[src/rtl/tt_codelock_pkg.sv]
// Shared types and constants for the digit-entry combination lock.
// The helper below sizes the shared OPEN/LOCKOUT countdown timer.
package tt_codelock_pkg;

  typedef enum logic [1:0] {
    ST_IDLE    = 2'd0,
    ST_ENTRY   = 2'd1,
    ST_OPEN    = 2'd2,
    ST_LOCKOUT = 2'd3
  } state_t;

  localparam logic [3:0] CANCEL_DIGIT = 4'hF;

  function automatic int max_int(input int a, input int b);
    return (a > b) ? a : b;
  endfunction

endpackage

[src/rtl/tt_strobe_sync.sv]
// Two-flop synchroniser for an asynchronous strobe, plus a history flop
// so that each rising edge yields exactly one single-cycle pulse.
module tt_strobe_sync (
  input  logic clk,
  input  logic rst,
  input  logic async_in,
  output logic pulse
);

  logic r_s1;
  logic r_s2;
  logic r_s3;

  always_ff @(posedge clk) begin
    if (rst) begin
      r_s1 <= 1'b0;
      r_s2 <= 1'b0;
      r_s3 <= 1'b0;
    end else begin
      r_s1 <= async_in;
      r_s2 <= r_s1;
      r_s3 <= r_s2;
    end
  end

  assign pulse = r_s2 & ~r_s3;

endmodule

[src/rtl/tt_codelock.sv]
// Combination lock: counts synchronised digit strobes, compares them with
// CODE and drives timed unlock / lockout windows and a one-cycle fail pulse.
module tt_codelock
  import tt_codelock_pkg::*;
#(
  parameter int                    CODE_LEN       = 4,
  parameter logic [4*CODE_LEN-1:0] CODE           = 16'h1234,
  parameter int                    MAX_FAILS      = 3,
  parameter int                    UNLOCK_CYCLES  = 500,
  parameter int                    LOCKOUT_CYCLES = 1000
) (
  input  logic                             clk,
  input  logic                             rst,
  input  logic                             sample,
  input  logic [3:0]                       samplednum,
  output logic                             unlocked,
  output logic                             locked_out,
  output logic                             fail,
  output logic [$clog2(CODE_LEN+1)-1:0]    digit_count,
  output logic [$clog2(MAX_FAILS+1)-1:0]   fail_count
);

  localparam int DC_W  = $clog2(CODE_LEN + 1);
  localparam int FC_W  = $clog2(MAX_FAILS + 1);
  localparam int TW    = $clog2(max_int(UNLOCK_CYCLES, LOCKOUT_CYCLES) + 1);
  localparam int NIB_N = 2 ** DC_W;

  logic            w_strobe;
  logic [3:0]      w_code_nib [NIB_N];
  logic            w_digit_bad;
  logic [DC_W-1:0] w_dc_inc;
  logic [FC_W-1:0] w_fc_inc;

  state_t          r_state;
  logic [DC_W-1:0] r_digit_count;
  logic            r_mismatch;
  logic [FC_W-1:0] r_fail_count;
  logic [TW-1:0]   r_timer;
  logic            r_fail;

  state_t          w_state_next;
  logic [DC_W-1:0] w_dc_next;
  logic            w_mm_next;
  logic [FC_W-1:0] w_fc_next;
  logic [TW-1:0]   w_timer_next;
  logic            w_fail_next;

  tt_strobe_sync u_sync (
    .clk      (clk),
    .rst      (rst),
    .async_in (sample),
    .pulse    (w_strobe)
  );

  // Expected digit table indexed by digit_count; first digit is the top nibble.
  // Padding entries are never addressed because digit_count < CODE_LEN in ENTRY.
  genvar gi;
  generate
    for (gi = 0; gi < NIB_N; gi++) begin : g_nib
      if (gi < CODE_LEN) begin : g_code
        assign w_code_nib[gi] = CODE[4*(CODE_LEN-1-gi) +: 4];
      end else begin : g_pad
        assign w_code_nib[gi] = 4'h0;
      end
    end
  endgenerate

  assign w_digit_bad = (samplednum != w_code_nib[r_digit_count]);
  assign w_dc_inc    = r_digit_count + DC_W'(1);
  assign w_fc_inc    = r_fail_count + FC_W'(1);

  always_ff @(posedge clk) begin
    if (rst) begin
      r_state       <= ST_IDLE;
      r_digit_count <= '0;
      r_mismatch    <= 1'b0;
      r_fail_count  <= '0;
      r_timer       <= '0;
      r_fail        <= 1'b0;
    end else begin
      r_state       <= w_state_next;
      r_digit_count <= w_dc_next;
      r_mismatch    <= w_mm_next;
      r_fail_count  <= w_fc_next;
      r_timer       <= w_timer_next;
      r_fail        <= w_fail_next;
    end
  end

  always_comb begin
    w_state_next = r_state;
    w_dc_next    = r_digit_count;
    w_mm_next    = r_mismatch;
    w_fc_next    = r_fail_count;
    w_timer_next = r_timer;
    w_fail_next  = 1'b0;

    case (r_state)
      // IDLE and ENTRY share digit handling: IDLE always has digit_count 0.
      ST_IDLE, ST_ENTRY: begin
        if (w_strobe) begin
          if (samplednum == CANCEL_DIGIT) begin
            w_state_next = ST_IDLE;
            w_dc_next    = '0;
            w_mm_next    = 1'b0;
          end else if (w_dc_inc == DC_W'(CODE_LEN)) begin
            w_dc_next = '0;
            w_mm_next = 1'b0;
            if (!(r_mismatch | w_digit_bad)) begin
              w_state_next = ST_OPEN;
              w_timer_next = TW'(UNLOCK_CYCLES);
              w_fc_next    = '0;
            end else begin
              w_fail_next = 1'b1;
              w_fc_next   = w_fc_inc;
              if (w_fc_inc == FC_W'(MAX_FAILS)) begin
                w_state_next = ST_LOCKOUT;
                w_timer_next = TW'(LOCKOUT_CYCLES);
              end else begin
                w_state_next = ST_IDLE;
              end
            end
          end else begin
            w_state_next = ST_ENTRY;
            w_dc_next    = w_dc_inc;
            w_mm_next    = r_mismatch | w_digit_bad;
          end
        end
      end

      ST_OPEN, ST_LOCKOUT: begin
        w_timer_next = r_timer - TW'(1);
        if (r_timer == TW'(1)) begin
          w_state_next = ST_IDLE;
          if (r_state == ST_LOCKOUT) begin
            w_fc_next = '0;
          end
        end
      end

      default: begin
        w_state_next = ST_IDLE;
      end
    endcase
  end

  assign unlocked    = (r_state == ST_OPEN);
  assign locked_out  = (r_state == ST_LOCKOUT);
  assign fail        = r_fail;
  assign digit_count = r_digit_count;
  assign fail_count  = r_fail_count;

endmodule

[config.mk]
export PLATFORM = ihp-sg13g2
export DESIGN_NAME = tt_codelock
export DESIGN_NICKNAME = d
export VERILOG_FILES = /design/src/rtl/tt_codelock_pkg.sv /design/src/rtl/tt_strobe_sync.sv /design/src/rtl/tt_codelock.sv
export SDC_FILE = /design/constraint.sdc
export NUM_CORES = 1
export LEC_CHECK = 0
export ABC_AREA = 1
export BUFFER_PORTS_ARGS = -buffer_cell sg13g2_buf_2
export CORE_UTILIZATION = 43
export DETAILED_ROUTE_END_ITERATION = 10
export PLACE_DENSITY = 0.61
export SKIP_LAST_GASP = 1
export SLEW_MARGIN = 30
export SYNTH_ARGS = -nofsm -noshare
export SYNTH_HDL_FRONTEND = slang
export SYNTH_SLANG_ARGS = --single-unit
[constraint.sdc]
create_clock -name clk -period 2.03 [get_ports clk]
set_clock_uncertainty 0.15 [all_clocks]
set_input_delay 0 -clock clk [delete_from_list [all_inputs] [get_ports clk]]
set_output_delay 0 -clock clk [all_outputs]
set_load 0.02 [all_outputs]
# ---- After elaboration in Yosys (flattened, before gate mapping)
# Memories as Yosys holds them, arrays and structs flattened.
# Index checks and enable logic that the tools add are counted.
dict set report totals {
  register_bits 22
  latch_bits 0
  ramBits 0
  romBits 32
  input_bits 7
  output_inout_bits 8
  wordCells 70
  mem_count 1
}
# name depth width rd rd_ports_with_merged_regs wr line_no
set memory_table {}
lappend memory_table {{(name not given)} 8 4 1 0 0 tt_codelock.sv:68} ;# assign w_digit_bad = (samplednum != w_code_nib[r_digit_count]);
dict set report op_classes {
  addsub 3
  n_mul 0
  n_div 0
  n_lt_le_gt_ge 1
  n_eq_ne 14
  n_shift 0
  n_mux 27
  n_bitwise 7
  reduce_logical 8
}
# operator count
set op_table {}
lappend op_table {{$mux W10} 5}
lappend op_table {{$mux W2} 12}
lappend op_table {{$pmux W10 S2} 1}
lappend op_table {{$eq A10 B1 Y1 const B} 1}
lappend op_table {{$sub A10 B1 Y10 const B} 1}
lappend op_table {{$mux W4} 2}
lappend op_table {{$ne A2 B2 Y1 const B} 4}
lappend op_table {{$pmux W2 S2} 2}
lappend op_table {{$eq A2 B2 Y1 const B} 3}
lappend op_table {{$mux W3} 2}
lappend op_table {{$reduce_and A5 Y1} 1}
lappend op_table {{$reduce_or A5 Y1} 1}
lappend op_table {{$eq A4 B4 Y1 const B} 1}
lappend op_table {{$ge A4 B4 Y1 const B} 1}
lappend op_table {{$ne A4 B4 Y1} 1}
lappend op_table {{$not A1 Y1} 4}
lappend op_table {{$not A3 Y4} 1}
lappend op_table {{$reduce_and A2 Y1} 2}
lappend op_table {{$reduce_and A4 Y1} 1}
lappend op_table {{$reduce_or A2 Y1} 2}
lappend op_table {{$add A3 B1 Y3 const B} 1}
lappend op_table {{$eq A3 B3 Y1 const B} 1}
lappend op_table {{$mux W1} 3}
lappend op_table {{$ne A3 B3 Y1 const B} 1}
lappend op_table {{6 further kinds} 6}

# ---- Logic depth before layout (Yosys ltp)
# Gate-level depths: netlist of run 1.
dict set report logic_depth {
  ltp_word 11
  ltp_mapped 11
}

# ---- Cells and area by module
# A second synthesis of run 1 with hierarchy kept.
dict set report hier_totals {
  hier_cells 170
  area_unflattened_um2 2304.3
}
# mod instances cells_each area_per_inst_um2 seq_area_each_um2
set modules_own_cells {}
lappend modules_own_cells {tt_codelock 1 159 2081.1 930.8}
lappend modules_own_cells {tt_strobe_sync 1 11 223.2 147.0}

# ---- Worst setup path before layout of run 1
# OpenSTA, ideal clock, no wires.
dict set report synth_path {
  path_type {register to register}
  startpoint {register r_digit_count[0] (netlist: digit_count[0])}
  endpoint {register r_timer[3]}
  arrival_time_ns 1.062
  setup_slack_ns 0.693
  stages_incl_launch_ff 10
  n_path_buf 0
  period_less_slack_ns 1.337
  cell_sequence {dfrbpq_1 nand3_1 xnor2_1 nor2_2 nand2_2 nand2_2 nand2_2 nand2_2 nand2_1 a21oi_2}
}
dict set report synth_between {
  elab_chain_cells 11
  elab_cells_between_ends 16
  cone_classes {add/sub (1); eq/ne (4); mux (7); bitwise (2); reduce/logical (1); memory (1)}
}
# element line_no
set synth_rtl {}
lappend synth_rtl {{start, declared} tt_codelock.sv:35} ;# logic [DC_W-1:0] r_digit_count;
lappend synth_rtl {{start signal, assigned} tt_codelock.sv:82} ;# r_digit_count <= w_dc_next;
lappend synth_rtl {{$not A3 Y4 (not written as such)} tt_codelock.sv:68}
lappend synth_rtl {{$mem_v2 Z8 W4} n/a}
lappend synth_rtl {{$mux W4 (not written as such) (2 in a row)} tt_codelock.sv:68}
lappend synth_rtl {{$ne A4 B4 Y1} tt_codelock.sv:68}
lappend synth_rtl {{$or A1 B1 Y1} tt_codelock.sv:109} ;# if (!(r_mismatch | w_digit_bad)) begin
lappend synth_rtl {{$mux W10} tt_codelock.sv:109}
lappend synth_rtl {{$mux W10} tt_codelock.sv:106} ;# end else if (w_dc_inc == DC_W'(CODE_LEN)) begin
lappend synth_rtl {{$mux W10} tt_codelock.sv:102} ;# if (samplednum == CANCEL_DIGIT) begin
lappend synth_rtl {{$mux W10} tt_codelock.sv:101} ;# if (w_strobe) begin
lappend synth_rtl {{$pmux W10 S2} tt_codelock.sv:98} ;# case (r_state)
lappend synth_rtl {{end signal, assigned} tt_codelock.sv:85} ;# r_timer <= w_timer_next;
lappend synth_rtl {{end, declared} tt_codelock.sv:38} ;# logic [TW-1:0] r_timer;
# Parallel ways exist; a longest one is shown, timed or not. The select of a mux whose other input is x is not followed.
# A chain may end at the register's enable or synchronous reset.

# ---- Final worst setup path of run 1
# Ends and elaborated chain as after synthesis.

==> results.tsv, run 1 <==
stage	metric	value	unit
run_status	status	finished, final reports clean	
sta	slew_viol_final	0	
clock_tree	cts-root-buf	buf_4	
global_route	grt_pass1_vias	1107	
setup_path	crit_start	digit_count[0]$_SDFFE_PP0P_	
setup_path	crit_path_top_delay_cell	dfrbpq_1	
global_route	antenna_found_initial	0	
yosys	synth-warning-count	1	
global_route	grt_start_max_net_pins	9	
drt	dr.pass1.iters	4	
sta	fin_crit_sh	77.5	%
global_route	grt_pass1_wl	6440	um
setup_path	crit_required	1960	ps
drt	route.detailed.drc	0	
setup_path	reg2regPathDepth	10	
sta	final.setup.tns	0	ps
drt	wl	3930	um
yosys	yosys_register_bits	22	
clock_tree	path_clk_slew	50	ps
setup_path	cp_max_fo	6	
pwr	p_per_area	304	mW/mm^2
clock_tree	numCtsBuffers	5	
worst_hold_path	hold_path_depth	6	
yosys	synth_area	0.00232	mm^2
place	port_buffers	14	
floorplan	fp.dieH	108	um
clock_tree	cts_sinks	22	
drt	first_iter_violations	54	
clock_tree	cts_tree	built	
setup_path	worstPathArrival	1500	ps
floorplan	die_width	108	um
sta	max_slew.worst_pin.slew	309	ps
setup_path	worstPathCellList	nand3_1, xnor2_1, nor2_2, nand2_2, nand2_2, nand2_2, nand2_2, buf_1, nand2_1, a21oi_2	
place	place_hpwl	3050	um
pwr	peakVddDrop	0.00132	V
sta	fmaxAchievable	635	MHz
layout	antenna_cells	0	
floorplan	pin_count	15	
floorplan	start_util	44.3	%
setup_path	cpMostUsedCell	nand2_2	
yosys	synthCells	166	
clock_tree	clk_latency	200	ps
drt	vias_per_cell	5.41	
sta	layout_min_cycle_time	1570	ps
drt	drtAntennaViolNets	0	
place	routabilityCongestion	0.477	
layout	syn_to_final_growth	17.3	%
yosys	ys_seq_area_share	46.4	%
sta	fanout_violations	0	
global_route	grtUsageTotal	4.90	%
setup_path	rr_startpoint	digit_count[0]$_SDFFE_PP0P_	
layout	fin_nets	219	
layout	drive_gt1_share	14.6	%
clock_tree	htreeDepth	2	
setup_path	max_stage_delay	240	ps
setup_path	crit_type	reg -> reg	
yosys	syn_avg_cell_area	14.0	um^2
worst_hold_path	min_from	samplednum[1]	
sta	whs	76.0	ps
floorplan	well_tap_count	0	
layout	fin_cells	212	
clock_tree	clk_path_buf_depth	2	
drt	wl_per_cell	18.5	um
floorplan	core	0.00524	mm^2
sta	relSlewSlack	87.7	%
layout	nFillCells	324	
yosys	ys_types	27	
floorplan	row_count	19	
layout	design_area	0.00272	mm^2
setup_path	start_kind	flop	
run	cap_violations	0	
sta	hold_viol	0	
floorplan	die_area	0.0118	mm^2
sta	rsz0062_at_grt	no	
place	numPlacedInstances	203	
worst_hold_path	hold_path.class	in -> reg	
pwr	cellLeakagePower	164	nW
global_route	grt_overflow	0	
drt	vias	1147	
sta	setup_viol	0	
setup_path	end_kind	flop	
place	postPlaceCellArea	0.00261	mm^2
state kept, by name, summed over array words and instances, names as in the netlist:
name and count:
r_mismatch 1, fail 1, r_state 2, u_sync.r_s1 1, digit_count 3, fail_count 2
u_sync.r_s2 1, r_timer 10, u_sync.r_s3 1
area by class of cell:
type                       count  area [um^2]  area share (%)
sequential                    22         1080            39.6
multi-input combinational    116         1070            39.3
timing repair buffer          21          196            7.20
tie                           22          160            5.87
inverter                      24          136            5.00
clock buffer                   5         72.6            2.67
clock inverter                 2         10.9           0.400
synthesized netlist by cell type:
library cell / count / area share, %
inv_4: 1 / 0.47
nand3_1: 15 / 5.9
nand2_1: 21 / 6.6
nor4_1: 1 / 0.47
buf_2: 1 / 0.39
nand2b_1: 5 / 2.0
nand4_1: 2 / 0.94
nor2_2: 1 / 0.47
tiehi: 1 / 0.31
o21ai_1: 9 / 3.5
nor2b_1: 4 / 1.6
a21oi_2: 2 / 1.3
a221oi_1: 1 / 0.63
xnor2_1: 3 / 1.9
buf_1: 1 / 0.31
nand2_2: 4 / 1.9
nor3_1: 4 / 1.6
nor4_2: 1 / 0.94
buf_4: 1 / 0.63
dfrbpq_1: 22 / 46
and2_1: 2 / 0.78
nor2_1: 19 / 5.9
and3_1: 1 / 0.55
a21oi_1: 17 / 6.6
nor3_2: 3 / 2.1
nand3b_1: 1 / 0.55
inv_1: 23 / 5.4
what timing repair did:
item / in CTS / in global routing
hold endpoints to repair: 10 / 0
endpoints found under the setup margin: 0 / 0
hold buffers: 2 / 0
setup buffers: 0 / 0
resized for setup: 0 / 0
critical path, delay by kind of cell (launching register included):
kind / cells / cell delay (ps)
buf+inv: 1 / 150
flops: 1 / 240
xor+xnor: 1 / 160
simple gates: 7 / 700
compound gates: 1 / 70
final timing paths:
path | end | slack [ps]
setup / recovery | r_timer[3]$_SDFFE_PP0P_ | 460
hold / removal | r_state[0]$_SDFFE_PP0P_ | 80
setup reg to reg | r_timer[3]$_SDFFE_PP0P_ | 460
hold reg to reg | u_sync.r_s2$_SDFF_PP0_ | 110
power by group:
| part | switching [mW] | internal (mW) | total (mW) |
|---|---|---|---|
| logic | 0.0234 | 0.0134 | 0.0368 |
| registers | 0.00229 | 0.591 | 0.593 |
| clock network | 0.102 | 0.0938 | 0.196 |
| total | 0.128 | 0.698 | 0.826 |
stage by stage:
| stage | power (mW) | utilization (%) | setup slack, ps |
|---|---|---|---|
| floorplan | 0.623 | - | 693 |
| global placement | 0.634 | 49.7 | 568 |
| detailed placement | 0.635 | 49.7 | 492 |
| CTS | 0.831 | 51.9 | 464 |
| global route | 0.855 | 51.9 | 363 |
| finish | 0.826 | 51.9 | 456 |
kinds of logic after synthesis:
group           Yosys count  synth area share [%]
other cells               1                 0.313
compound gates           29                  12.0
simple gates             84                  32.1
xor+xnor                  3                  1.88
flops                    22                  46.4
buf+inv                  27                  7.19
per-layer routing:
metal / vias to the layer above / wire length [um] / global-route usage, %
Metal5: - / 0 / 0
Metal1: 627 / - / -
Metal3: 24 / 1680 / 7.28
Metal2: 496 / 2170 / 13.1
Metal4: 0 / 73 / 0
cells in the final DEF, fill, tap and decap left out, drive strengths merged:
master | Yosys | layout
a21oi | 19 | 19
a221oi | 1 | 1
and2 | 2 | 2
and3 | 1 | 1
buf | 3 | 24
dfrbpq | 22 | 22
dlygate4sd3 | 0 | 2
inv | 24 | 26
nand2 | 25 | 25
nand2b | 5 | 5
nand3 | 15 | 15
nand3b | 1 | 1
nand4 | 2 | 2
nor2 | 20 | 20
nor2b | 4 | 4
nor3 | 7 | 7
nor4 | 2 | 2
o21ai | 9 | 9
tiehi | 1 | 22
xnor2 | 3 | 3
(Power assumes the default switching activity.)
==> run 2: changes to the inputs <==
Settings changed: ABC_AREA 1 to 0, PLACE_DENSITY 0.61 to 0.64.
Clock period 2.03 ns to 1.4 ns, I/O delays scaled along.
==> results.tsv, run 2 <==
stage	metric	value	unit	change
run_status	status	finished, final reports clean		
sta	relSlewSlack	90.6	%	+2.9 points
drt	route.detailed.drc	0		unchanged
yosys	yosys_register_bits	22		unchanged
layout	design_area	0.00289	mm^2	+6.2%
worst_hold_path	hold_path.class	in -> reg		
drt	first_iter_violations	87		+61%
yosys	yosysMostFrequentCell	dfrbpq_1		
drt	drtAntennaViolNets	0		unchanged
global_route	grt_pass1_vias	1175		+6.1%
yosys	synth_mux_area_share	0.767	%	+0.77 points
place	postPlaceCellArea	0.00268	mm^2	+3.0%
drt	wl	4230	um	+7.7%
sta	slew_viol_final	0		unchanged
floorplan	core	0.00527	mm^2	+0.66%
yosys	ys_types	32		+19%
layout	nFillCells	314		-3.1%
sta	final.setup.tns	0	ps	unchanged
clock_tree	path_clk_slew	50	ps	about the same
global_route	grt_start_max_net_pins	9		unchanged
yosys	synth_top_cell_by_area	dfrbpq_1		
setup_path	worstPathArrival	1260	ps	-240 ps
sta	setup_viol	0		unchanged
sta	fmaxAchievable	746	MHz	+17%
global_route	grtUsageTotal	5.22	%	+0.32 points
drt	dr.pass1.iters	4		unchanged
floorplan	well_tap_count	0		unchanged
layout	drive_gt1_share	15.5	%	+0.87 points
setup_path	crit_type	reg -> reg		
yosys	synth_area	0.00236	mm^2	+1.9%
setup_path	end_kind	flop		
global_route	grt_pass1_wl	7050	um	+9.4%
layout	antenna_cells	0		unchanged
sta	layout_min_cycle_time	1340	ps	-233 ps
floorplan	row_count	19		unchanged
drt	vias	1185		+3.3%
clock_tree	cts_sinks	22		unchanged
yosys	synth_comb_area_leader	simple AND/OR/NAND/NOR gates		
yosys	synth-xor-area-share	2.46	%	+0.58 points
floorplan	pin_count	15		unchanged
setup_path	reg2reg_setup_slack	60	ps	-400 ps
setup_path	crit_required	1320	ps	-640 ps
clock_tree	clk_latency	190	ps	about the same
layout	final_common_cell	tiehi		
yosys	ys.flop_type	dfrbpq_1		
yosys	netlist_top_cells_count	dfrbpq_1, nor2_1, a21oi_1, nor2b_1, nor3_1		
setup_path	crit_start	digit_count[0]$_SDFFE_PP0P_		
yosys	synthCells	155		-6.6%
floorplan	die_width	109	um	+0.64%
clock_tree	cts_tree	built		
clock_tree	cts-root-buf	buf_4		
layout	top_register	r_timer		
layout	layout_common_cells	tiehi, dfrbpq_1, buf_1, nor2_1, buf_2		
floorplan	die_area	0.0119	mm^2	+1.3%
yosys	netlist.area_leader.share	45.6	%	-0.85 points
yosys	synth_compound_area_share	13.7	%	+1.7 points
setup_path	rr_startpoint	digit_count[0]$_SDFFE_PP0P_		
sta	rsz0062_at_grt	yes		
pwr	p_per_area	427	mW/mm^2	+41%
sta	max_slew.worst_pin.slew	236	ps	-73.8 ps
global_route	grt_overflow	0		unchanged
pwr	cellLeakagePower	158	nW	-3.7%
yosys	syn_avg_cell_area	15.3	um^2	+9.1%
yosys	synth-warning-count	1		unchanged
clock_tree	numCtsBuffers	5		unchanged
setup_path	start_kind	flop		
layout	postLayoutCoreUtil	54.8	%	+2.9 points
pwr	peakVddDrop	0.00488	V	+270%
layout	fin_nets	220		+0.46%
run	cap_violations	0		unchanged
worst_hold_path	min_from	samplednum[3]		
place	port_buffers	14		unchanged
setup_path	cp_max_fo	8		+2
yosys	synth_simple_gate_area_share	32.8	%	+0.71 points
clock_tree	htreeDepth	2		unchanged
sta	hold_viol	0		unchanged
sta	fanout_violations	0		unchanged
drt	vias_per_cell	5.56		+2.8%
floorplan	start_util	44.8	%	+0.54 points
place	routabilityCongestion	0.493		+3.3%
sta	fin_crit_sh	95.8	%	+18 points
clock_tree	clk_path_buf_depth	2		unchanged
drt	wl_per_cell	19.9	um	+7.2%
yosys	synthTopCellsByArea	dfrbpq_1, nor2_1, a21oi_1, nor2b_1, nor3_1		
layout	syn_to_final_growth	22.3	%	
global_route	antenna_found_initial	0		unchanged
yosys	ys_seq_area_share	45.6	%	-0.85 points
place	place_hpwl	3270	um	+7.0%
layout	largest_reg_flops	10		unchanged
floorplan	fp.dieH	109	um	+0.64%
-- run 2: cell count changes in the layout (fill, tap and decap cells not counted), sizes merged, moves of 6 or more --
cell   previous run  this run
nand2            25         6
inv              26         9
buf              24        39
nand3            15         4
nor2b             4        12
nor3              7        15
a21oi            19        13
-- run 2: layout make-up --
class	instances	area, um^2	area share, %
multi-input cells	119	1200	41.6
clock inverters	2	10.9	0.377
flip-flops and latches	22	1080	37.5
inverters	7	39.9	1.38
clock buffers	5	72.6	2.51
repair buffers	36	323	11.2
tie cells	22	160	5.52
-- run 2: stage by stage --
step / cells / hold slack, ps / setup WS [ps] / power [mW]
after global placement: 198 / 5.61 / 40.0 / 0.954
final: 213 / 69.2 / 59.0 / 1.23
after CTS: 207 / 62.9 / 1.74 / 1.24
after floorplan: 176 / -59.9 / 42.9 / 0.934
after detailed placement: 198 / 6.30 / 3.51 / 0.957
after global routing: 213 / 89.1 / -25.2 / 1.28
-- run 2: path summary, 6_finish.rpt --
check	depth (start not counted)	to
min reg2reg	1	u_sync.r_s2$_SDFF_PP0_
min	4	digit_count[1]$_SDFFE_PP0P_
max	7	r_timer[2]$_SDFFE_PP0P_
max reg2reg	7	r_timer[2]$_SDFFE_PP0P_
-- run 2: logic make-up (layout without fill, tap and decap cells) --
kind of cell	count (synthesis)	in the layout
simple gates	82	82
flops	22	22
buf+inv	13	50
compound gates	32	32
mux	1	1
xor+xnor	4	4
other cells	1	22
-- run 2: repair_timing --
action                     in CTS  in global routing
setup endpoints to repair       1                 15
pin swaps                       0                  2
gates resized for setup         1                  5
hold endpoints to repair        8                  0
hold buffers                    2                  0
setup buffers                   0                  6
-- run 2: per-layer routing --
metal | up-vias | wire (um) | GRT usage [%]
Metal1 | 659 | - | -
Metal2 | 504 | 2490 | 14.3
Metal3 | 22 | 1660 | 7.49
Metal4 | 0 | 87 | 0
Metal5 | - | 0 | 0
-- run 2: where the power goes --
part	switching [mW]	total [mW]	internal [mW]
sequential	0.00733	0.873	0.866
clock	0.144	0.280	0.136
combinational	0.0449	0.0799	0.0350
total	0.196	1.23	1.04
-- run 2: worst max-delay path, cell delays in order, from the launching register on --
cell      delay [ps]
dfrbpq_2         220
buf_1            100
nor4_2           150
a221oi_1          70
buf_2            110
or2_2            170
a21o_1           150
nor3_2            90
==> run 3: changes to the inputs <==
Settings changed: SYNTH_HIERARCHICAL from default to 1.
==> results.tsv, run 3 <==
stage	metric	value	unit	change
global_route	gr-usage-metal2	12.9	%	-1.4 points
layout	postLayoutCoreUtil	55.5	%	+0.72 points
run_status	status	finished, final reports clean		
global_route	grt_pass1_vias	1280		+8.9%
pwr	peakVddDrop	0.00601	V	+23%
setup_path	end_kind	flop		
yosys	ys_types	30		-6.3%
layout	largest_reg_flops	10		unchanged
floorplan	start_util	44.5	%	-0.31 points
setup_path	max_stage_delay	250	ps	+30 ps
layout	fin_cells	219		+2.8%
global_route	grt.metal3_usage	8.50	%	+1.0 points
clock_tree	path_clk_slew	40	ps	about the same
sta	whs	92.2	ps	+23.0 ps
drt	wl	4110	um	-2.8%
clock_tree	cts_sinks	22		unchanged
place	port_buffers	14		unchanged
global_route	grtUsageTotal	5.21	%	about the same
global_route	grt_start_max_net_pins	9		unchanged
yosys	synth_area	0.00235	mm^2	-0.69%
clock_tree	numCtsBuffers	5		unchanged
drt	first_iter_violations	60		-31%
place	numPlacedInstances	202		+2.0%
floorplan	fp.dieH	109	um	-0.24%
setup_path	crit_required	1320	ps	about the same
yosys	yosys_register_bits	22		unchanged
global_route	antenna_found_initial	0		unchanged
drt	wl_per_cell	18.8	um	-5.5%
layout	layout_common_cells	tiehi, dfrbpq_1, buf_1, buf_2, o21ai_1		
clock_tree	cts_tree	built		
drt	vias	1225		+3.4%
floorplan	die_width	109	um	-0.24%
layout	drive_gt1_share	18.3	%	+2.8 points
clock_tree	clk_path_buf_depth	2		unchanged
pwr	p_per_area	422	mW/mm^2	-1.0%
setup_path	start_kind	flop		
clock_tree	clk_latency	190	ps	about the same
yosys	netlist_top_cells_count	dfrbpq_1, o21ai_1, nor2_1, nor3_1, a21oi_1		
layout	final_common_cell	tiehi		
layout	fin_nets	225		+2.3%
sta	max_slew.worst_pin.slew	244	ps	+8.12 ps
worst_hold_path	hold_path_end	r_state[1]$_SDFFE_PP0P_		
yosys	netlist.area_leader.share	45.9	%	+0.32 points
sta	fanout_violations	0		unchanged
worst_hold_path	hold_path.class	in -> reg		
setup_path	reg2reg_setup_slack	50	ps	about the same
clock_tree	cts-root-buf	buf_4		
sta	slew_viol_final	0		unchanged
global_route	grt-busiest-layer	Metal2		
sta	hold_viol	0		unchanged
sta	rsz0062_at_grt	yes		
place	routabilityCongestion	0.466		-5.4%
global_route	grt_pass1_wl	7110	um	+0.92%
global_route	grt_use_metal4	0	%	unchanged
yosys	synth-warning-count	4		+3
worst_hold_path	min_from	samplednum[3]		
setup_path	worstPathArrival	1270	ps	about the same
layout	antenna_cells	0		unchanged
setup_path	crit_path_top_delay_cell	a221oi_1		
place	place_ws	-5.20	ps	-8.71 ps
run	cap_violations	0		unchanged
setup_path	reg2reg_to	fail_count[0]$_SDFFE_PP0P_		
yosys	syn_avg_cell_area	14.8	um^2	-3.2%
sta	setup_viol	0		unchanged
layout	syn_to_final_growth	24.7	%	
floorplan	pin_count	15		unchanged
pwr	cellLeakagePower	157	nW	-0.99%
floorplan	row_count	19		unchanged
yosys	ys.flop_type	dfrbpq_1		
sta	layout_min_cycle_time	1350	ps	+11.1 ps
clock_tree	htreeDepth	2		unchanged
setup_path	crit_type	reg -> reg		
place	place_hpwl	3150	um	-3.4%
drt	route.detailed.drc	0		unchanged
drt	dr.pass1.iters	4		unchanged
floorplan	core	0.00527	mm^2	unchanged
sta	layout_setup_ws	47.9	ps	-11.1 ps
setup_path	worstPathCellList	nand3b_1, o21ai_1, a221oi_1, buf_1, nor2_2, buf_4, or4_1, a21oi_2		
drt	drtAntennaViolNets	0		unchanged
worst_hold_path	hold_path_depth	6		+2
pwr	power	1.24	mW	+0.26%
yosys	synthCells	159		+2.6%
floorplan	die_area	0.0119	mm^2	-0.48%
sta	fin_crit_sh	96.6	%	+0.79 points
yosys	synth_top_cell_by_area	dfrbpq_1		
yosys	yosysMostFrequentCell	dfrbpq_1		
sta	relSlewSlack	90.3	%	-0.32 points
global_route	grt_overflow	0		unchanged
yosys	ys_seq_area_share	45.9	%	+0.32 points
sta	fmaxAchievable	740	MHz	-0.82%
setup_path	cp_max_fo	6		-2
setup_path	rr_startpoint	digit_count[1]$_SDFFE_PP0P_		
setup_path	reg2regPathDepth	8		+1
floorplan	well_tap_count	0		unchanged
layout	top_register	r_timer		
yosys	synthTopCellsByArea	dfrbpq_1, o21ai_1, nor3_1, a21oi_1, nor2_1		
drt	vias_per_cell	5.59		+0.54%
## run 3: logic make-up after synthesis
| logic type | count (synthesis) | share of synthesized area [%] |
|---|---|---|
| flip-flops | 22 | 45.9 |
| buffers and inverters | 17 | 4.64 |
| AO/OA/AOI/OAI | 35 | 14.6 |
| AND/OR/NAND/NOR | 81 | 33.0 |
| other | 2 | 0.618 |
| XOR/XNOR | 2 | 1.24 |
## run 3: cell type report
type                    instances  area (um^2)
clock buffers                   6         79.8
clock inverters                 2         10.9
fillers                       309         2350
inverters                      11         59.9
multi-input cells             118         1190
flip-flops and latches         22         1080
tie cells                      22          160
repair buffers                 38          348
## run 3: worst max-delay path by stage
stage | start | cells past startpoint | endpoint | slack (ps)
4_1_cts | digit_count[1]$_SDFFE_PP0P_ | 7 | r_timer[2]$_SDFFE_PP0P_ | 50
5_1_grt | digit_count[1]$_SDFFE_PP0P_ | 7 | r_timer[9]$_SDFFE_PP0P_ | -80
3_3_place_gp | r_timer[5]$_SDFFE_PP0P_ | 6 | fail_count[1]$_SDFFE_PP0P_ | 20
6_report | digit_count[1]$_SDFFE_PP0P_ | 8 | fail_count[0]$_SDFFE_PP0P_ | 50
3_5_place_dp | r_timer[5]$_SDFFE_PP0P_ | 6 | fail_count[1]$_SDFFE_PP0P_ | -5
2_1_floorplan | digit_count[2]$_SDFFE_PP0P_ | 7 | r_timer[9]$_SDFFE_PP0P_ | 40
## run 3: per-stage QoR
step | area, um^2 | TNS [ps]
after floorplan | 2490 | 0
after global placement | 2680 | 0
after detailed placement | 2680 | -5.20
after CTS | 2840 | 0
after global routing | 2930 | -549
final | 2930 | 0
## run 3: repair_timing
| item | CTS | global route |
|---|---|---|
| gates resized for setup | 2 | 10 |
| pin swaps | 1 | 16 |
| hold buffers | 3 | 0 |
| endpoints found under the setup margin | 1 | 13 |
| setup buffers | 0 | 6 |
| hold endpoints to repair | 10 | 0 |
## run 3: report_power, final
part | internal, mW | switching (mW) | total (mW)
combinational | 0.0350 | 0.0448 | 0.0799
clock | 0.144 | 0.143 | 0.287
sequential | 0.863 | 0.00619 | 0.869
## run 3: per-layer routing
layer / share of wire [%] / routed length (um) / vias to the layer above
Metal1: - / - / 664
Metal2: 52 / 2130 / 537
Metal3: 46 / 1900 / 24
Metal4: 2.0 / 84 / 0
Metal5: 0 / 0 / -
## run 3: critical path: cells and delay by family, from the launching register on
| family | cells | cell delay, ps |
|---|---|---|
| flops | 1 | 210 |
| compound gates | 3 | 360 |
| simple gates | 3 | 270 |
| buf+inv | 2 | 230 |
